### config.mk
export PLATFORM = ihp-sg13g2
export DESIGN_NAME = dp2_requant_pipe
export DESIGN_NICKNAME = d
export VERILOG_FILES = /design/src/rtl/cnn_quant_pkg.sv /design/src/rtl/dp2_requant_pipe_round_sat.sv /design/src/rtl/dp2_requant_pipe.sv
export SDC_FILE = /design/constraint.sdc
export NUM_CORES = 1
export LEC_CHECK = 0
export ABC_AREA = 0
export BUFFER_PORTS_ARGS = -buffer_cell sg13g2_buf_2
export CAP_MARGIN = 20
export CORE_MARGIN = 24
export CORE_UTILIZATION = 65
export CTS_BUF_LIST = sg13g2_buf_4
export CTS_CLUSTER_DIAMETER = 200
export CTS_CLUSTER_SIZE = 8
export DETAILED_ROUTE_END_ITERATION = 6
export GPL_ROUTABILITY_DRIVEN = 0
export PLACE_DENSITY_LB_ADDON = 0.12
export SYNTH_ARGS = -nofsm -noshare
export SYNTH_HDL_FRONTEND = slang
export SYNTH_SLANG_ARGS = --single-unit
### constraint.sdc
create_clock -name clk -period 4.54 [get_ports clk]
set_input_delay 1.135 -clock clk [delete_from_list [all_inputs] [get_ports clk]]
set_output_delay 1.135 -clock clk [all_outputs]
set_load 0.005 [all_outputs]
### src/rtl/cnn_quant_pkg.sv
// Shared quantization types and limits for the CNN int8 datapaths.
package cnn_quant_pkg;

    localparam int INT8_MIN = -128;
    localparam int INT8_MAX = 127;
    localparam int ACC_W    = 32;

    typedef logic signed [ACC_W-1:0] acc_t;
    typedef logic signed [7:0]       q8_t;

endpackage

### src/rtl/dp2_requant_pipe_round_sat.sv
// requant_round_sat: combinational round-half-up, arithmetic shift, zero-point
// add and int8 saturation for the DP2 requantizer output stage.
// Optional macro DP2_REQUANT_RELU_EN fuses a ReLU clamp at max(ZERO_POINT,-128).
module requant_round_sat
    import cnn_quant_pkg::*;
#(
    parameter int PROD_W     = 41,
    parameter int SHIFT      = 7,
    parameter int ZERO_POINT = 0
) (
    input  logic signed [PROD_W-1:0] prod,
    output logic signed [7:0]        q
);

    // Two guard bits: one for the rounding add, one for the zero-point add.
    localparam int RW = PROD_W + 2;

    typedef logic signed [RW-1:0] wide_t;

    localparam wide_t HALF   = wide_t'(2 ** (SHIFT - 1));
    localparam wide_t ZP     = wide_t'(ZERO_POINT);
    localparam wide_t SAT_HI = wide_t'(INT8_MAX);
    localparam wide_t SAT_LO = wide_t'(INT8_MIN);

`ifdef DP2_REQUANT_RELU_EN
    localparam int  RELU_FLOOR_I = (ZERO_POINT > INT8_MIN) ? ZERO_POINT : INT8_MIN;
    localparam q8_t RELU_FLOOR   = q8_t'(RELU_FLOOR_I);

    function automatic q8_t relu_clamp(input q8_t x);
        return (x < RELU_FLOOR) ? RELU_FLOOR : x;
    endfunction
`endif

    // Adding half an LSB before the arithmetic shift rounds ties toward +inf.
    function automatic wide_t round_shift(input wide_t x);
        return (x + HALF) >>> SHIFT;
    endfunction

    function automatic q8_t sat_q8(input wide_t x);
        if (x > SAT_HI) begin
            return q8_t'(INT8_MAX);
        end else if (x < SAT_LO) begin
            return q8_t'(INT8_MIN);
        end else begin
            return $signed(x[7:0]);
        end
    endfunction

    wide_t r;

    // Round, shift, offset, saturate (and optionally clamp) the exact product.
    always_comb begin
        r = round_shift(wide_t'(prod)) + ZP;
`ifdef DP2_REQUANT_RELU_EN
        q = relu_clamp(sat_q8(r));
`else
        q = sat_q8(r);
`endif
    end

endmodule

### src/rtl/dp2_requant_pipe.sv
// dp2_requant_pipe: requantizes DP2 pointwise accumulators to int8 through a
// 3-stage valid/ready pipeline (capture, multiply, round/saturate) with an
// internal channel counter addressing the per-channel scale ROM.
// Optional macro DP2_REQUANT_RELU_EN enables the fused ReLU in the output stage.
module dp2_requant_pipe #(
    parameter int ACC_W      = 32,
    parameter int NUM_CH     = 64,
    parameter int CH_W       = $clog2(NUM_CH),
    parameter int SHIFT      = 7,
    parameter int ZERO_POINT = 0
) (
    input  logic                    clk,
    input  logic                    rst_n,
    input  logic                    in_valid,
    output logic                    in_ready,
    input  logic signed [ACC_W-1:0] in_acc,
    input  logic                    in_last,
    output logic [CH_W-1:0]         rom_addr,
    input  logic [7:0]              rom_data,
    output logic                    out_valid,
    input  logic                    out_ready,
    output logic signed [7:0]       out_data,
    output logic [CH_W-1:0]         out_ch,
    output logic                    out_last,
    output logic                    err_align
);

    import cnn_quant_pkg::*;

    // Signed accumulator times a zero-extended 8-bit scale needs ACC_W+9 bits.
    localparam int              PROD_W  = ACC_W + 9;
    localparam logic [CH_W-1:0] CH_LAST = CH_W'(NUM_CH - 1);

    logic                     adv;
    logic                     accept;
    logic [CH_W-1:0]          ch_cnt;

    logic                     vld_p0;
    logic                     vld_p1;
    logic                     vld_p2;

    logic signed [ACC_W-1:0]  acc_p0;
    logic [7:0]               scale_p0;
    logic [CH_W-1:0]          ch_p0;
    logic                     last_p0;

    logic signed [PROD_W-1:0] prod_p1;
    logic [CH_W-1:0]          ch_p1;
    logic                     last_p1;

    q8_t                      q_p1;

    // Whole pipeline moves in lockstep; bubbles travel rather than collapse.
    assign adv       = !vld_p2 || out_ready;
    assign in_ready  = adv;
    assign accept    = in_valid && adv;
    assign rom_addr  = ch_cnt;
    assign out_valid = vld_p2;

    // Valid shift register, channel counter and sticky alignment error.
    always_ff @(posedge clk or negedge rst_n) begin
        if (!rst_n) begin
            vld_p0    <= 1'b0;
            vld_p1    <= 1'b0;
            vld_p2    <= 1'b0;
            ch_cnt    <= '0;
            err_align <= 1'b0;
        end else begin
            if (adv) begin
                vld_p0 <= accept;
                vld_p1 <= vld_p0;
                vld_p2 <= vld_p1;
            end
            if (accept) begin
                if (in_last || (ch_cnt == CH_LAST)) begin
                    ch_cnt <= '0;
                end else begin
                    ch_cnt <= ch_cnt + 1'b1;
                end
                if (in_last && (ch_cnt != CH_LAST)) begin
                    err_align <= 1'b1;
                end
            end
        end
    end

    // ---- stage p0: capture accumulator with its channel's scale ----
    // Capture the accepted beat together with the scale read for its channel.
    always_ff @(posedge clk) begin
        if (accept) begin
            acc_p0   <= in_acc;
            scale_p0 <= rom_data;
            ch_p0    <= ch_cnt;
            last_p0  <= in_last;
        end
    end

    // ---- stage p1: exact signed product ----
    // Exact product; scale is unsigned so it is zero-extended before the signed multiply.
    always_ff @(posedge clk) begin
        if (adv) begin
            prod_p1 <= PROD_W'(acc_p0) * $signed({{(PROD_W-8){1'b0}}, scale_p0});
            ch_p1   <= ch_p0;
            last_p1 <= last_p0;
        end
    end

    requant_round_sat #(
        .PROD_W     (PROD_W),
        .SHIFT      (SHIFT),
        .ZERO_POINT (ZERO_POINT)
    ) u_round_sat (
        .prod (prod_p1),
        .q    (q_p1)
    );

    // ---- stage p2: registered int8 result ----
    // Output registers load only with a real beat and hold while stalled.
    always_ff @(posedge clk or negedge rst_n) begin
        if (!rst_n) begin
            out_data <= '0;
            out_ch   <= '0;
            out_last <= 1'b0;
        end else if (adv && vld_p1) begin
            out_data <= q_p1;
            out_ch   <= ch_p1;
            out_last <= last_p1;
        end
    end

endmodule
### ihp-sg13g2_excerpts/config.mk
# From ihp-sg13g2/config.mk (excerpt)
# The design's config.mk overrides what is set with ?=.
export DONT_USE_CELLS += \
sg13g2_lgcp_1 \
sg13g2_sighold \
sg13g2_slgcp_1 \
sg13g2_dfrbp_2
export CORE_MARGIN ?= 17.5
export PLACE_DENSITY ?= 0.65
export MIN_ROUTING_LAYER    ?= Metal2
export MAX_ROUTING_LAYER    ?= Metal5
### ihp-sg13g2_excerpts/tech.lef
# From ihp-sg13g2/lef/sg13g2_tech.lef (excerpt)
LAYER Metal2
  TYPE ROUTING ;
  DIRECTION VERTICAL ;
  PITCH 0.48 ;
  WIDTH 0.20 ;
END Metal2
LAYER Metal3
  TYPE ROUTING ;
  DIRECTION HORIZONTAL ;
  PITCH 0.42 ;
  WIDTH 0.20 ;
END Metal3
LAYER Metal4
  TYPE ROUTING ;
  DIRECTION VERTICAL ;
  PITCH 0.48 ;
  WIDTH 0.20 ;
END Metal4
LAYER Metal5
  TYPE ROUTING ;
  DIRECTION HORIZONTAL ;
  PITCH 0.42 ;
  WIDTH 0.20 ;
END Metal5
# From ihp-sg13g2/lef/sg13g2_stdcell.lef (excerpt)
SITE CoreSite
  CLASS CORE ;
  SIZE 0.48 BY 3.78 ;
END CoreSite
### ihp-sg13g2_excerpts/setRC.tcl
# From ihp-sg13g2/setRC.tcl (excerpt)
# kohm/um and pF/um, for estimates until the routed wires are extracted.
set_layer_rc -layer Metal2 -resistance 2.53519E-03 -capacitance 1.69121E-04
set_layer_rc -layer Metal3 -resistance 1.54329E-03 -capacitance 1.82832E-04
set_layer_rc -layer Metal4 -resistance 6.31424E-04 -capacitance 1.66454E-04
set_layer_rc -layer Metal5 -resistance 6.84051E-04 -capacitance 8.57431E-05
set_wire_rc -signal -resistance 2.07259E-03 -capacitance 1.73072E-04
set_wire_rc -clock -resistance 2.48603E-03 -capacitance 1.44812E-04
### ihp-sg13g2_excerpts/cells.lib
/* An excerpt, not the whole library; the values are those that the flow read. It holds, for a
   selection of cell families, the type with the most instances after synthesis of run 1. It also
   covers part of the worst setup path after synthesis of run 1. Delay tables are given for some
   arcs of that path. Where several tables fit an arc's edges, the slowest sets its delay; tables
   that set no delay on this path are left out. Other cells, attributes and tables are omitted. */
/* ihp-sg13g2/lib/sg13g2_stdcell_typ_1p20V_25C.lib */
library (sg13g2_stdcell_typ_1p20V_25C) {
  delay_model : table_lookup;
  capacitive_load_unit (1,pf);
  leakage_power_unit : "1pW";
  time_unit : "1ns";
  voltage_unit : "1V";
  input_threshold_pct_fall : 50;
  input_threshold_pct_rise : 50;
  nom_temperature : 25;
  nom_voltage : 1.2;
  output_threshold_pct_fall : 50;
  output_threshold_pct_rise : 50;
  slew_lower_threshold_pct_fall : 20;
  slew_lower_threshold_pct_rise : 20;
  slew_upper_threshold_pct_fall : 80;
  slew_upper_threshold_pct_rise : 80;
  operating_conditions (sg13g2_stdcell_typ_1p20V_25C) {
    process : 1;
    temperature : 25;
    voltage : 1.2;
  }
  lu_table_template (TIMING_DELAY_7x7ds1) {
    variable_1 : input_net_transition;
    variable_2 : total_output_net_capacitance;
  }
  cell (sg13g2_a21oi_2) {
    area : 14.5152;
    pin (Y) {
      direction : "output";
      function : "!((A1*A2)+B1)";
      max_capacitance : 0.6;
      timing () {
        related_pin : "B1";
        timing_sense : negative_unate;
        timing_type : combinational;
        when : "(A1 * !A2)";
        cell_fall (TIMING_DELAY_7x7ds1) {
          index_1 ("0.0186, 0.0966, 0.174, 0.3294, 0.6408, 1.263, 2.5074");
          index_2 ("0.001, 0.0468, 0.078, 0.1296, 0.216, 0.36, 0.6");
          values ( \
            "0.0200406, 0.0739098, 0.108519, 0.165749, 0.261548, 0.421173, 0.687107", \
            "0.0394624, 0.119988, 0.157618, 0.216028, 0.3119, 0.471491, 0.737727", \
            "0.0497939, 0.154382, 0.198627, 0.262377, 0.360806, 0.520725, 0.786384", \
            "0.0622819, 0.205823, 0.262563, 0.340039, 0.450943, 0.616969, 0.883554", \
            "0.0789811, 0.281389, 0.358929, 0.461097, 0.599113, 0.792207, 1.0768", \
            "0.099006, 0.385669, 0.496649, 0.637281, 0.824483, 1.07112, 1.41148", \
            "0.121856, 0.518817, 0.680443, 0.886036, 1.14591, 1.48727, 1.9311" \
          );
        }
      }
    }
    pin (A1) {
      direction : "input";
      capacitance : 0.00581304;
      rise_capacitance : 0.00575811;
      fall_capacitance : 0.00586796;
    }
    pin (A2) {
      direction : "input";
      capacitance : 0.00608028;
      rise_capacitance : 0.00617136;
      fall_capacitance : 0.0059892;
    }
    pin (B1) {
      direction : "input";
      capacitance : 0.00564011;
      rise_capacitance : 0.00578165;
      fall_capacitance : 0.00549856;
    }
  }
  cell (sg13g2_nand2_1) {
    area : 7.2576;
    cell_leakage_power : 81.2456;
    pin (Y) {
      direction : "output";
      function : "!(A*B)";
      max_capacitance : 0.3;
    }
    pin (A) {
      direction : "input";
      capacitance : 0.00288593;
      rise_capacitance : 0.00292764;
      fall_capacitance : 0.00284422;
    }
    pin (B) {
      direction : "input";
      capacitance : 0.00297812;
      rise_capacitance : 0.00309603;
      fall_capacitance : 0.0028602;
    }
  }
  cell (sg13g2_o21ai_1) {
    area : 9.072;
    cell_leakage_power : 126.64;
    pin (Y) {
      direction : "output";
      function : "!((A1+A2)*B1)";
      max_capacitance : 0.3;
    }
    pin (A1) {
      direction : "input";
      capacitance : 0.00337155;
      rise_capacitance : 0.00346418;
      fall_capacitance : 0.00327892;
    }
    pin (A2) {
      direction : "input";
      capacitance : 0.0033406;
      rise_capacitance : 0.00352754;
      fall_capacitance : 0.00315366;
    }
    pin (B1) {
      direction : "input";
      capacitance : 0.00320963;
      rise_capacitance : 0.00329962;
      fall_capacitance : 0.00311964;
    }
  }
  cell (sg13g2_xnor2_1) {
    area : 14.5152;
    cell_leakage_power : 194.767;
    pin (Y) {
      direction : "output";
      function : "!(A^B)";
      max_capacitance : 0.3;
    }
    pin (A) {
      direction : "input";
      capacitance : 0.00562179;
      rise_capacitance : 0.00565498;
      fall_capacitance : 0.0055886;
    }
    pin (B) {
      direction : "input";
      capacitance : 0.00508831;
      rise_capacitance : 0.00510961;
      fall_capacitance : 0.00506701;
    }
  }
  cell (sg13g2_xor2_1) {
    area : 14.5152;
    pin (X) {
      direction : "output";
      function : "(A^B)";
      max_capacitance : 0.3;
      timing () {
        related_pin : "A";
        timing_sense : positive_unate;
        timing_type : combinational;
        when : "!B";
        cell_rise (TIMING_DELAY_7x7ds1) {
          index_1 ("0.0186, 0.0966, 0.174, 0.3294, 0.6408, 1.263, 2.5074");
          index_2 ("0.001, 0.0234, 0.039, 0.0648, 0.108, 0.18, 0.3");
          values ( \
            "0.0718354, 0.20564, 0.296091, 0.445045, 0.694123, 1.10901, 1.8009", \
            "0.108702, 0.241829, 0.332504, 0.481608, 0.731002, 1.14627, 1.83807", \
            "0.133612, 0.266107, 0.356604, 0.505868, 0.755481, 1.17018, 1.86198", \
            "0.170334, 0.302101, 0.392365, 0.541445, 0.790967, 1.2063, 1.8977", \
            "0.222817, 0.356297, 0.446345, 0.594935, 0.844276, 1.25952, 1.95092", \
            "0.293503, 0.432867, 0.521934, 0.669898, 0.91868, 1.33356, 2.0253", \
            "0.387629, 0.541088, 0.629822, 0.776436, 1.02483, 1.43892, 2.13028" \
          );
        }
      }
    }
    pin (A) {
      direction : "input";
      capacitance : 0.00574527;
      rise_capacitance : 0.00581365;
      fall_capacitance : 0.00567688;
    }
    pin (B) {
      direction : "input";
      capacitance : 0.00513561;
      rise_capacitance : 0.00521677;
      fall_capacitance : 0.00505445;
    }
  }
}
=== After elaboration in Yosys (flattened, before gate mapping) ===
Index checks and enable logic that the tools add are counted.

* Bits in registers: 120
* Bits of input ports: 45
* Output and inout bits: 24

* $add $sub $neg: 2
* Multiply operators: 1
* Magnitude comparators: 2
* Equal/unequal tests: 2
* Mux-type cells: 3
* Reductions and logical operators: 7

{| class="wikitable"
|+ Operator list
! kind !! number
|-
| 41-bit by 8-bit adder with 42-bit output (second input constant) || 1
|-
| 32-bit by 9-bit multiplier with 41-bit output || 1
|-
| 35-bit by 8-bit > comparator with 1-bit output (second input constant) || 1
|-
| 35-bit by 8-bit < comparator with 1-bit output (second input constant) || 1
|-
| 8-bit 2-to-1 mux || 2
|-
| 6-bit by 1-bit adder with 6-bit output (second input constant) || 1
|-
| 6-bit equality test (second input constant) || 1
|-
| 6-bit 2-to-1 mux || 1
|-
| 6-bit inequality test (second input constant) || 1
|-
| 1-bit logical AND || 3
|-
| 1-bit logical OR || 2
|-
| 2-bit AND reduction || 1
|-
| 1-bit zero test || 1
|}

=== Depth between registers and ports, before layout ===
Gate-level depths: netlist of run 1.

* Depth in word-level cells: 4
* Gate-level depth with buffers: 32
* Mapped depth without buffers: 25

=== By module ===
A second synthesis of run 1 with hierarchy kept.

* Cell total of the unflattened synthesis: 2485
* Area, all modules: 30449.2 µm²

{| class="wikitable"
|+ By module, submodules not included
! module !! instances !! cells an instance !! area an instance (µm²)
|-
| dp2_requant_pipe || 1 || 2388 || 29438.6
|-
| requant_round_sat || 1 || 97 || 1010.6
|}

=== Least setup slack after synthesis of run 1 ===
No wires, ideal clock.

* Kind: reg2reg
* From: register scale_p0[5]
* To: register prod_p1[38]
* Setup time: 0.128 ns
* Arrival: 3.457 ns
* Data required time: 4.412 ns
* Path slack: 0.956 ns
* Stages on the path, launching flop included: 29
* Buffers on the path: 3
* Clock period less this slack: 3.584 ns
* Path through: dfrbpq_1 -> buf_16 -> buf_16 -> nand2_1 -> xor2_1 -> xnor2_1 -> xor2_1 -> xnor2_1 -> xnor2_1 -> xor2_1 -> xnor2_1 -> mux2_1 -> a221oi_1 -> nor4_2 -> o21ai_1 -> and3_2 -> buf_8 -> o21ai_1 -> o21ai_1 -> nand4_1 -> a21oi_2 -> o21ai_1 -> a221oi_1 -> a21oi_1 -> a21oi_1 -> a21oi_2 -> o21ai_1 -> xnor2_1 -> a21oi_2

* Word-level cells in the longest chain between the ends: 1

{| class="wikitable"
|+ Ends and longest elaborated chain
! element !! RTL line !! RTL
|-
| from (decl) || dp2_requant_pipe.sv:43 || <nowiki>logic [7:0] scale_p0;</nowiki>
|-
| from (signal assigned) || dp2_requant_pipe.sv:92 || <nowiki>scale_p0 <= rom_data;</nowiki>
|-
| 32-bit by 9-bit multiplier with 41-bit output || dp2_requant_pipe.sv:102 || <nowiki>prod_p1 <= PROD_W'(acc_p0) * $signed({{(PROD_W-8){1'b0}}, scale_p0});</nowiki>
|-
| to (signal assigned) || dp2_requant_pipe.sv:102 ||
|-
| to (decl) || dp2_requant_pipe.sv:47 || <nowiki>logic signed [PROD_W-1:0] prod_p1;</nowiki>
|}

No other way between the ends.
A chain may end at the register's enable or synchronous reset.

=== Worst setup path in the final report of run 1 ===
* From: register acc_p0[6]
* To: register prod_p1[38]

* Word-level cells in the longest chain between the ends: 1

{| class="wikitable"
|+ Ends and longest elaborated chain
! element !! RTL line !! RTL
|-
| from (decl) || dp2_requant_pipe.sv:42 || <nowiki>logic signed [ACC_W-1:0] acc_p0;</nowiki>
|-
| from (signal assigned) || dp2_requant_pipe.sv:91 || <nowiki>acc_p0 <= in_acc;</nowiki>
|-
| 32-bit by 9-bit multiplier with 41-bit output || dp2_requant_pipe.sv:102 ||
|}

No other way between the ends.

=== Use of the excerpt's cells after synthesis of run 1 ===
{| class="wikitable"
|+ Instances and area
! cell !! number !! total area (µm²)
|-
| nand2_1 || 410 || 2975.6
|-
| xnor2_1 || 289 || 4194.9
|-
| o21ai_1 || 284 || 2576.4
|-
| xor2_1 || 117 || 1698.3
|-
| a21oi_2 || 6 || 87.1
|-
| other types (32) || 1308 || 17940.2
|-
| total || 2414 || 29472.5
|}

=== Slew, load and delay along the worst setup path after synthesis of run 1 ===
No wires, ideal clock.

* Kind: reg2reg
* Clock arrival at the launching flip-flop: 0.0000 ns

{| class="wikitable"
|+ Arc by arc
! cell !! arc !! transitions !! input slew (ns) !! fanout !! load (pF) !! arc delay (ns) !! arrival at the output (ns)
|-
| dfrbpq_1 || CLK -> Q || rise -> rise || 0.0000 || 1 || 0.0173 || 0.1948 || 0.1948
|-
| buf_16 || A -> X || rise -> rise || 0.0798 || 6 || 0.0378 || 0.0929 || 0.2877
|-
| buf_16 || A -> X || rise -> rise || 0.0261 || 10 || 0.0363 || 0.0666 || 0.3543
|-
| nand2_1 || A -> Y || rise -> fall || 0.0233 || 1 || 0.0050 || 0.0488 || 0.4031
|-
| xor2_1 || B -> X || fall -> fall || 0.0461 || 1 || 0.0051 || 0.1031 || 0.5062
|-
| xnor2_1 || B -> Y || fall -> rise || 0.0547 || 2 || 0.0085 || 0.1061 || 0.6123
|-
| xor2_1 || A -> X || rise -> rise || 0.1063 || 3 || 0.0112 || 0.1724 || 0.7847
|-
| xnor2_1 || B -> Y || rise -> rise || 0.1240 || 1 || 0.0051 || 0.1205 || 0.9052
|-
| xnor2_1 || B -> Y || rise -> rise || 0.0882 || 4 || 0.0152 || 0.1614 || 1.0666
|-
| xor2_1 || A -> X || rise -> rise || 0.1593 || 1 || 0.0056 || 0.1564 || 1.2231
|-
| xnor2_1 || A -> Y || rise -> rise || 0.0856 || 5 || 0.0171 || 0.1756 || 1.3986
|-
| mux2_1 || S -> X || rise -> fall || 0.1736 || 1 || 0.0030 || 0.1989 || 1.5975
|-
| (+5 left out) || n/a || n/a || n/a || n/a || n/a || n/a || n/a
|-
| o21ai_1 || A1 -> Y || rise -> fall || 0.0256 || 2 || 0.0064 || 0.0716 || 2.2608
|-
| o21ai_1 || A1 -> Y || fall -> rise || 0.0576 || 1 || 0.0031 || 0.0962 || 2.3571
|-
| nand4_1 || C -> Y || rise -> fall || 0.0730 || 2 || 0.0088 || 0.1605 || 2.5176
|-
| a21oi_2 || A2 -> Y || fall -> rise || 0.1362 || 4 || 0.0134 || 0.1264 || 2.6440
|-
| o21ai_1 || A2 -> Y || rise -> fall || 0.0905 || 2 || 0.0058 || 0.0835 || 2.7275
|-
| a221oi_1 || A1 -> Y || fall -> rise || 0.0577 || 3 || 0.0097 || 0.1995 || 2.9269
|-
| a21oi_1 || A2 -> Y || rise -> fall || 0.1902 || 1 || 0.0030 || 0.1049 || 3.0318
|-
| a21oi_1 || A2 -> Y || fall -> rise || 0.0587 || 1 || 0.0058 || 0.0981 || 3.1299
|-
| a21oi_2 || B1 -> Y || rise -> fall || 0.0851 || 1 || 0.0033 || 0.0404 || 3.1703
|-
| o21ai_1 || A1 -> Y || fall -> rise || 0.0464 || 1 || 0.0051 || 0.1060 || 3.2763
|-
| xnor2_1 || B -> Y || rise -> rise || 0.0891 || 1 || 0.0062 || 0.1130 || 3.3892
|-
| a21oi_2 || A2 -> Y || rise -> fall || 0.0905 || 1 || 0.0014 || 0.0675 || 3.4567
|}

* Arrival: 3.4567 ns
* Data required time: 4.4124 ns
* Path slack: 0.9556 ns

==> results of run 1 <==
-- area by class of cell --
cell class,count,area [µm²],area share (%)
multi-input combinational,2000,20810,67.95
sequential,113,5543,18.10
timing repair buffer,310,2451,8.005
clock buffer,49,711.2,2.323
tie,88,638.7,2.086
inverter,71,388.3,1.268
clock inverter,15,81.65,0.2666
-- state kept, by name, indices dropped and copies added, names as in the netlist --
signal,cells
acc_p0,32
prod_p1,34
last_p0,1
rom_addr,6
out_last,1
scale_p0,8
out_valid,1
err_align,1
last_p1,1
vld_p0,1
out_data,8
ch_p1,6
out_ch,6
vld_p1,1
ch_p0,6
-- worst paths after layout --
check / slack [ns] / cells past startpoint / startpoint / endpoint
max in group asynchronous: 3.04 / 3 / rst_n / rom_addr[1]
min reg2reg: 0.29 / 2 / prod_p1[39] / out_data[7]
min: 0.29 / 2 / prod_p1[39] / out_data[7]
max: 0.34 / 28 / acc_p0[6] / prod_p1[38]
min in group asynchronous: 0.95 / 1 / rst_n / vld_p1
max reg2reg: 0.34 / 28 / acc_p0[6] / prod_p1[38]
-- critical path: cells and delay by family, from the launching register on --
kind                   cells  cell delay (ns)
buffers and inverters      4             0.59
flip-flops                 1             0.23
AO/OA/AOI/OAI             14             1.82
XOR/XNOR                   5             0.81
AND/OR/NAND/NOR            5             0.63
-- per-layer routing --
layer,wire length (µm),global-route usage (%),up-vias
Metal3,24670,16.71,561
Metal2,29880,27.83,7282
Metal5,91,0,-
Metal4,3139,0.1953,6
Metal1,-,-,8487
-- cell usage after synthesis (27+ instances only) --
library cell | n | share of area, %
sg13g2_nand2_1 | 410 | 10
sg13g2_xnor2_1 | 289 | 14
sg13g2_o21ai_1 | 284 | 8.7
sg13g2_nor2_1 | 148 | 3.6
sg13g2_a21oi_1 | 140 | 4.3
sg13g2_buf_1 | 119 | 2.9
sg13g2_xor2_1 | 117 | 5.8
sg13g2_dfrbpq_1 | 113 | 19
sg13g2_mux2_1 | 78 | 4.8
sg13g2_and2_1 | 75 | 2.3
sg13g2_inv_1 | 70 | 1.3
sg13g2_a22oi_1 | 64 | 2.4
sg13g2_nand4_1 | 58 | 2.1
sg13g2_nand2b_1 | 55 | 1.7
sg13g2_or2_1 | 50 | 1.5
sg13g2_buf_2 | 49 | 1.5
sg13g2_a21o_1 | 46 | 2.0
sg13g2_nand3_1 | 37 | 1.1
sg13g2_nor3_1 | 37 | 1.1
sg13g2_buf_4 | 27 | 1.3
-- per-stage QoR --
| step | cell area (µm²) | hold slack [ns] | util (%) | std cells | setup WS [ns] |
|---|---|---|---|---|---|
| final | 30620 | 0.2888 | 69.27 | 2646 | 0.3411 |
| after detailed placement | 29370 | 0.2827 | 66.44 | 2527 | 0.2421 |
| after global routing | 30620 | 0.3102 | 69.27 | 2646 | -0.05855 |
| after CTS | 30160 | 0.2934 | 68.23 | 2591 | 0.2340 |
| after floorplan | 30110 | 0.2667 | - | 2501 | 0.9556 |
| after global placement | 29370 | 0.2774 | 66.44 | 2527 | 0.4069 |
-- kinds of logic after synthesis --
family | Yosys count | synth area share (%)
AOI/OAI and AO/OA | 560 | 18.67
xor gates and xnor gates | 406 | 20.00
buffers and inverters | 300 | 10.62
DFF | 113 | 18.78
muxes | 78 | 4.802
other | 1 | 0.02462
and+or+nand+nor | 956 | 27.11
-- what timing repair did --
item / CTS / global route
endpoints found under the setup margin: 0 / 5
gates resized for setup: 0 / 15
setup buffers: 0 / 55
endpoints found under the hold margin: 0 / 0
==> impl_metrics.py, run 1 <==
metrics = {
    "setup_path": {
        "critPathMostFrequentCell": "sg13g2_o21ai_1",
        "worst-endpoint-required_ns": 4.80,
        "cp-end-kind": "flop",
        "critPathMaxFanout": 8,
        "type_of_the_setup_path_with_the_least_slack": "reg2reg",
        "cpMaxStageDelayCell": "sg13g2_a221oi_1",
        "critPathLaunchType": "flop",
        "arrival_ns": 4.46,
        "cp_slowest_stage_delay_ns": 0.26,
    },
    "detailed_routing": {
        "detail_route.drc_violations": 0,
        "viasPerCell": 6.174,
        "drt_first_pass_iters": 5,
        "ant_nets": 0,
        "route.detailed.wl_per_inst_um": 21.84,
        "number_of_drc_violations_after_detailed_routing_iteration_0": 1249,
        "wirelength_mm": 57.78,
        "vias": 16340,
    },
    "cells_and_area": {
        "filler_cell_count": 2301,
        "finalNetCount": 2678,
        "layout-area-overhead-vs-synth_pct": 3.890,
        "most_common_cell_after_layout_fill_and_taps_aside": "sg13g2_nand2_1",
        "most_frequent_cells_in_the_layout": "sg13g2_nand2_1, sg13g2_xnor2_1, sg13g2_o21ai_1",
        "diode_count": 0,
        "layout-drive-gt1-share_pct": 6.349,
    },
    "outcome": {
        "run_status": "finished with violations",
        "failed_checks": "max-fanout violations",
    },
    "clocking": {
        "clock_sink_count": 113,
        "clk_latency_ns": 0.39,
        "clk_transition_reported_paths_ns": 0.05,
        "postCtsHoldBufs": 0,
        "ctsRootBufferMaster": "sg13g2_buf_4",
        "clock_tree_from_tritoncts": "built",
        "clock_path_buffers": 3,
        "tritoncts.num_buffers": 49,
        "cts.htree.levels": 5,
    },
    "floorplanning": {
        "floorplan.io_pins": 69,
        "die_area_um2": 68090,
        "floorplan.die.height_um": 260.9,
        "fp.dieW_um": 260.9,
        "tapCellCount": 0,
        "initial_utilization_pct": 66.67,
        "core-area_um2": 44210,
        "std_cell_rows": 55,
    },
    "synthesis": {
        "synth_area_um2": 29470,
        "synth_warnings": 1,
        "synth_top_flop_cell": "sg13g2_dfrbpq_1",
        "synth.distinct_cells": 37,
        "postSynthAreaPerCell_um2": 12.21,
        "synth_seq_cells": 113,
        "synth_cells": 2414,
        "ys_seq_area_share_pct": 18.78,
    },
    "grt": {
        "grt_first_pass_wirelength_mm": 92.34,
        "grt_pass1_vias": 14950,
        "grt_max_degree": 17,
        "grt_remaining_overflow": 0,
        "grt_use_total_pct": 10.89,
        "antenna_found_initial": 0,
    },
    "timing": {
        "finalMaxSlewViolations": 0,
        "setup_viol_count_final": 0,
        "hold_violations_final": 0,
        "layout_worst_path_cycle_share_pct": 92.49,
        "max_freq_mhz": 238.2,
        "worst_margin_slew_ns": 0.4494,
        "finalClockSkew_ns": 0.01849,
        "totalNegativeSetupSlack_ns": 0,
        "min_period_ns": 4.199,
        "pins_over_their_fanout_limit": 1,
        "timing.slew.headroom_pct": 82.08,
    },
    "placement": {
        "buffer_ports.inserted": 68,
        "final_hpwl_from_detailed_placement_mm": 46.57,
    },
    "worst_hold_path": {
        "hp-class": "reg2reg",
    },
    "flow_run": {
        "drv.max_cap_violation_count": 0,
    },
}
Power of run 1 is not shown: default switching activity piles up to over one toggle a cycle in this logic, so the estimate is an artifact.
==> inputs of run 2 (changes only) <==
Clock period 4.54 ns to 5.3 ns, I/O delays scaled along.
==> run 2 against run 1 <==
Against the previous run: the run still ends with max-fanout violations unresolved; wire length up 0.42%; fmax is 7.6% lower; non-clock buffer count fell by 70; clock-buffer cell count unchanged; final area down 1.9%; setup slack gained 0.42 ns; hold slack better by 0.00052 ns; global-route usage up 0.19 points; critical path type unchanged; critical endpoint is now prod_p1[37]; largest cell class unchanged.
==> impl_metrics.py, run 2 (same netlist as run 1, synthesis figures left out) <==
metrics = {
    "floorplanning": {
        "die_area_um2": 68090,
        "floorplan.die.height_um": 260.9,
        "initial_utilization_pct": 66.67,
        "std_cell_rows": 55,
        "tapCellCount": 0,
        "fp.dieW_um": 260.9,
        "core-area_um2": 44210,
        "floorplan.io_pins": 69,
    },
    "cells_and_area": {
        "layout-drive-gt1-share_pct": 5.085,
        "largest_register_ff_count": 34,
        "finalNetCount": 2608,
        "most_frequent_cells_in_the_layout": "sg13g2_nand2_1, sg13g2_xnor2_1, sg13g2_o21ai_1",
        "diode_count": 0,
        "layout-area-overhead-vs-synth_pct": 1.865,
        "finished_cell_area_um2": 30020,
        "registers.top_by_ff_count": "prod_p1",
        "final-instance-count-excl-fill": 2576,
        "leading_registers_by_flop_count": "prod_p1 (34), acc_p0 (32)",
        "share_of_the_core_filled_with_cells_in_the_final_layout_pct": 67.92,
        "most_common_cell_after_layout_fill_and_taps_aside": "sg13g2_nand2_1",
    },
    "clocking": {
        "cts_repair_resize_count": 0,
        "cts.htree.levels": 5,
        "clk_transition_reported_paths_ns": 0.04,
        "ctsRootBufferMaster": "sg13g2_buf_4",
        "postCtsHoldBufs": 0,
        "clock_tree_from_tritoncts": "built",
        "tritoncts.num_buffers": 49,
        "clock_path_buffers": 3,
        "clock_sink_count": 113,
        "cts_setup_buffers": 0,
        "clk_latency_ns": 0.40,
    },
    "timing": {
        "grt_setup_unrepaired": "no",
        "min_period_ns": 4.543,
        "finalClockSkew_ns": 0.02636,
        "timing.slew.headroom_pct": 81.97,
        "setup_viol_count_final": 0,
        "totalNegativeSetupSlack_ns": 0,
        "pins_over_their_fanout_limit": 1,
        "hold_violations_final": 0,
        "max_freq_mhz": 220.1,
        "finalMaxSlewViolations": 0,
        "worst_margin_slew_ns": 0.4521,
        "layout_worst_path_cycle_share_pct": 85.71,
    },
    "outcome": {
        "run_status": "finished with violations",
        "failed_checks": "max-fanout violations",
    },
    "setup_path": {
        "critPathMaxFanout": 8,
        "cpMaxStageDelayCell": "sg13g2_dfrbpq_1",
        "cp-end-kind": "flop",
        "worst-endpoint-required_ns": 5.56,
        "critPathLaunchType": "flop",
        "critPathMostFrequentCell": "sg13g2_o21ai_1",
        "arrival_ns": 4.81,
        "type_of_the_setup_path_with_the_least_slack": "reg2reg",
        "cp_slowest_stage_delay_ns": 0.30,
    },
    "grt": {
        "grt_first_pass_wirelength_mm": 93.71,
        "grt_pass1_vias": 15300,
        "grt_max_degree": 17,
        "grt_remaining_overflow": 0,
        "antenna_found_initial": 0,
        "grt_use_total_pct": 11.08,
    },
    "detailed_routing": {
        "detail_route.drc_violations": 0,
        "wirelength_mm": 58.02,
        "ant_nets": 0,
        "vias": 16070,
        "drt_first_pass_iters": 5,
        "route.detailed.wl_per_inst_um": 22.52,
        "number_of_drc_violations_after_detailed_routing_iteration_0": 1065,
        "viasPerCell": 6.237,
    },
    "placement": {
        "place.detailed.instances": 2512,
        "final_hpwl_from_detailed_placement_mm": 46.67,
        "placed_area_um2": 29230,
        "buffer_ports.inserted": 68,
    },
    "worst_hold_path": {
        "hp-class": "reg2reg",
    },
    "flow_run": {
        "drv.max_cap_violation_count": 0,
    },
}
run 2: per-layer routing:
metal / vias up / wire length, µm / track usage (%)
Metal4: 0 / 2952 / 0.3277
Metal5: - / 0 / 0
Metal2: 7214 / 30080 / 28.07
Metal1: 8340 / - / -
Metal3: 512 / 24990 / 17.08
run 2: stage by stage:
| stage | worst slack [ns] | hold WS (ns) |
|---|---|---|
| 2_1_floorplan | 1.716 | 0.2667 |
| 3_3_place_gp | 1.028 | 0.2761 |
| 3_5_place_dp | 0.8856 | 0.2800 |
| 4_1_cts | 0.8485 | 0.2950 |
| 5_1_grt | 0.3194 | 0.3060 |
| 6_report | 0.7573 | 0.2893 |
run 2: worst paths after layout:
| check | from | end | slack, ns | depth (start not counted) |
|---|---|---|---|---|
| worst max-delay path | scale_p0[0] | prod_p1[37] | 0.76 | 28 |
| worst min-delay path | err_align | err_align | 0.29 | 1 |
| worst max register to register | scale_p0[0] | prod_p1[37] | 0.76 | 28 |
| worst min register to register | err_align | err_align | 0.29 | 1 |
| max in group asynchronous | rst_n | rom_addr[4] | 3.60 | 3 |
| min in group asynchronous | rst_n | out_ch[0] | 1.15 | 1 |
run 2: layout make-up:
cell class / count / area [µm²]
fillers: 2424 / 14180
multi-input cells: 2000 / 20800
flip-flops and latches: 113 / 5536
clock inverters: 15 / 81.65
repair buffers: 240 / 1867
inverters: 71 / 388.3
clock buffers: 49 / 711.2
tie cells: 88 / 638.7
run 2: critical path: cells and delay by family, from the launching register on:
kind	cells	cell delay (ns)
multiplexers	1	0.18
AND/OR/NAND/NOR	10	1.45
AO/OA/AOI/OAI	14	1.87
flip-flops	1	0.30
buffers and inverters	3	0.61
Power of run 2 is left out for the same reason.
==> inputs of run 3 (changes only) <==
Settings changed: CELL_PAD_IN_SITES_DETAIL_PLACEMENT from default to 1, CELL_PAD_IN_SITES_GLOBAL_PLACEMENT from default to 1, CORE_UTILIZATION 65 to 54.
==> run 3 against run 2 <==
Against the previous run: the run still ends with max-fanout violations unresolved; wire length increased by 18%; final area about the same; fmax decreased by 0.13%; via count increased by 0.77%; hold slack improved by 0.014 ns; largest cell class unchanged.
==> impl_metrics.py, run 3 (same netlist as run 1, synthesis figures left out) <==
metrics = {
    "outcome": {
        "run_status": "finished with violations",
        "failed_checks": "max-fanout violations",
    },
    "timing": {
        "min_period_ns": 4.549,
        "pins_over_their_fanout_limit": 1,
        "finalClockSkew_ns": 0.02365,
        "setup_viol_count_final": 0,
        "timing.slew.headroom_pct": 82.77,
        "layout_worst_path_cycle_share_pct": 85.83,
        "finalMaxSlewViolations": 0,
        "hold_violations_final": 0,
        "max_freq_mhz": 219.8,
        "grt_setup_unrepaired": "no",
        "worst_margin_slew_ns": 0.4320,
        "totalNegativeSetupSlack_ns": 0,
    },
    "cells_and_area": {
        "diode_count": 0,
        "seq_area_um2": 5536,
        "most_common_cell_after_layout_fill_and_taps_aside": "sg13g2_nand2_1",
        "layout-drive-gt1-share_pct": 5.159,
        "finalNetCount": 2610,
        "most_frequent_cells_in_the_layout": "sg13g2_nand2_1, sg13g2_xnor2_1, sg13g2_o21ai_1",
        "area_of_the_multi_input_gates_um2": 20800,
        "filler_cell_count": 4151,
        "final-instance-count-excl-fill": 2578,
        "leading_registers_by_flop_count": "prod_p1 (34), acc_p0 (32)",
        "registers.top_by_ff_count": "prod_p1",
        "largest_register_ff_count": 34,
        "layout-area-overhead-vs-synth_pct": 1.927,
    },
    "grt": {
        "grt_first_pass_wirelength_mm": 107.6,
        "grt_pass1_vias": 16410,
        "antenna_found_initial": 0,
        "grt_use_total_pct": 11.06,
        "grt_max_degree": 17,
        "grt_remaining_overflow": 0,
    },
    "floorplanning": {
        "core-area_um2": 53790,
        "floorplan.die.height_um": 281.6,
        "tapCellCount": 0,
        "initial_utilization_pct": 54.80,
        "die_area_um2": 79320,
        "std_cell_rows": 61,
        "floorplan.io_pins": 69,
        "fp.dieW_um": 281.6,
    },
    "clocking": {
        "cts_repair_resize_count": 0,
        "clock_path_buffers": 3,
        "tritoncts.num_buffers": 49,
        "clock_tree_from_tritoncts": "built",
        "clk_latency_ns": 0.41,
        "postCtsHoldBufs": 0,
        "cts_setup_buffers": 0,
        "clk_transition_reported_paths_ns": 0.05,
        "cts.htree.levels": 5,
        "ctsRootBufferMaster": "sg13g2_buf_4",
        "clock_sink_count": 113,
    },
    "setup_path": {
        "critPathLaunchType": "flop",
        "worst-endpoint-required_ns": 5.59,
        "cp-end-kind": "flop",
        "arrival_ns": 4.84,
        "critPathMaxFanout": 8,
        "type_of_the_setup_path_with_the_least_slack": "reg2reg",
    },
    "worst_hold_path": {
        "hp-class": "reg2reg",
    },
    "detailed_routing": {
        "route.metal4.wl_mm": 2.803,
        "metal3_length_mm": 27.96,
        "detail_route.drc_violations": 0,
        "viasPerCell": 6.280,
        "ant_nets": 0,
        "number_of_drc_violations_after_detailed_routing_iteration_0": 1011,
        "drt_first_pass_iters": 5,
        "vias": 16190,
        "wirelength_mm": 68.22,
        "metal2Wirelength_mm": 37.43,
        "route.detailed.wl_per_inst_um": 26.46,
    },
    "flow_run": {
        "drv.max_cap_violation_count": 0,
    },
    "placement": {
        "final_hpwl_from_detailed_placement_mm": 55.22,
        "buffer_ports.inserted": 68,
        "place.detailed.instances": 2514,
    },
}
[run 3: critical path, stage by stage (launching register included)]
cell and delay (ns):
sg13g2_dfrbpq_1 0.26, sg13g2_buf_1 0.22, sg13g2_buf_1 0.22, sg13g2_nand2_1 0.16
sg13g2_and2_1 0.12, sg13g2_o21ai_1 0.30, sg13g2_xor2_1 0.20, sg13g2_xnor2_1 0.12
sg13g2_xnor2_1 0.24, sg13g2_xor2_1 0.18, sg13g2_xnor2_1 0.16, sg13g2_xnor2_1 0.19
sg13g2_nand4_1 0.28, sg13g2_nor4_2 0.18, sg13g2_o21ai_1 0.07, sg13g2_and3_2 0.15
sg13g2_a221oi_1 0.20, sg13g2_a22oi_1 0.09, sg13g2_nand4_1 0.10, sg13g2_a21oi_2 0.10
sg13g2_o21ai_1 0.14, sg13g2_a221oi_1 0.15, sg13g2_o21ai_1 0.15, sg13g2_a21oi_1 0.10
sg13g2_a21oi_2 0.07, sg13g2_o21ai_1 0.08, sg13g2_xnor2_1 0.12, sg13g2_a21oi_2 0.08
[run 3: final timing paths]
kind / startpoint / to / slack (ns) / depth (start not counted)
worst max-delay path: scale_p0[4] / prod_p1[38] / 0.75 / 27
worst min-delay path: out_data[7] / out_data[7] / 0.30 / 2
worst max register to register: scale_p0[4] / prod_p1[38] / 0.75 / 27
worst min register to register: out_data[7] / out_data[7] / 0.30 / 2
max in group asynchronous: rst_n / rom_addr[1] / 3.83 / 2
min in group asynchronous: rst_n / out_ch[2] / 1.18 / 1
[run 3: area by class of cell]
class | count | area share [%]
multi-input combinational | 2000 | 69.24
sequential | 113 | 18.43
timing repair buffer | 242 | 6.275
clock buffer | 49 | 2.367
tie | 88 | 2.126
inverter | 71 | 1.292
clock inverter | 15 | 0.2718
[run 3: metal layers]
layer | track usage, % | part of all wire [%] | vias up
Metal1 | - | - | 8341
Metal5 | 0 | 0.037 | -
Metal2 | 28.77 | 55 | 7460
Metal4 | 0.4704 | 4.1 | 2
Metal3 | 16.34 | 41 | 386
[run 3: per-stage QoR]
stage	hold WS, ns	util [%]	worst slack [ns]	instance area, µm²
4_1_cts	0.3037	55.85	0.7919	30040
6_report	0.3034	55.85	0.7512	30040
3_5_place_dp	0.2927	54.38	0.8176	29250
5_1_grt	0.3178	55.85	0.3207	30040
2_1_floorplan	0.2667	-	1.716	30110
3_3_place_gp	0.2765	54.38	0.9466	29250
Power of run 3 is left out for the same reason.
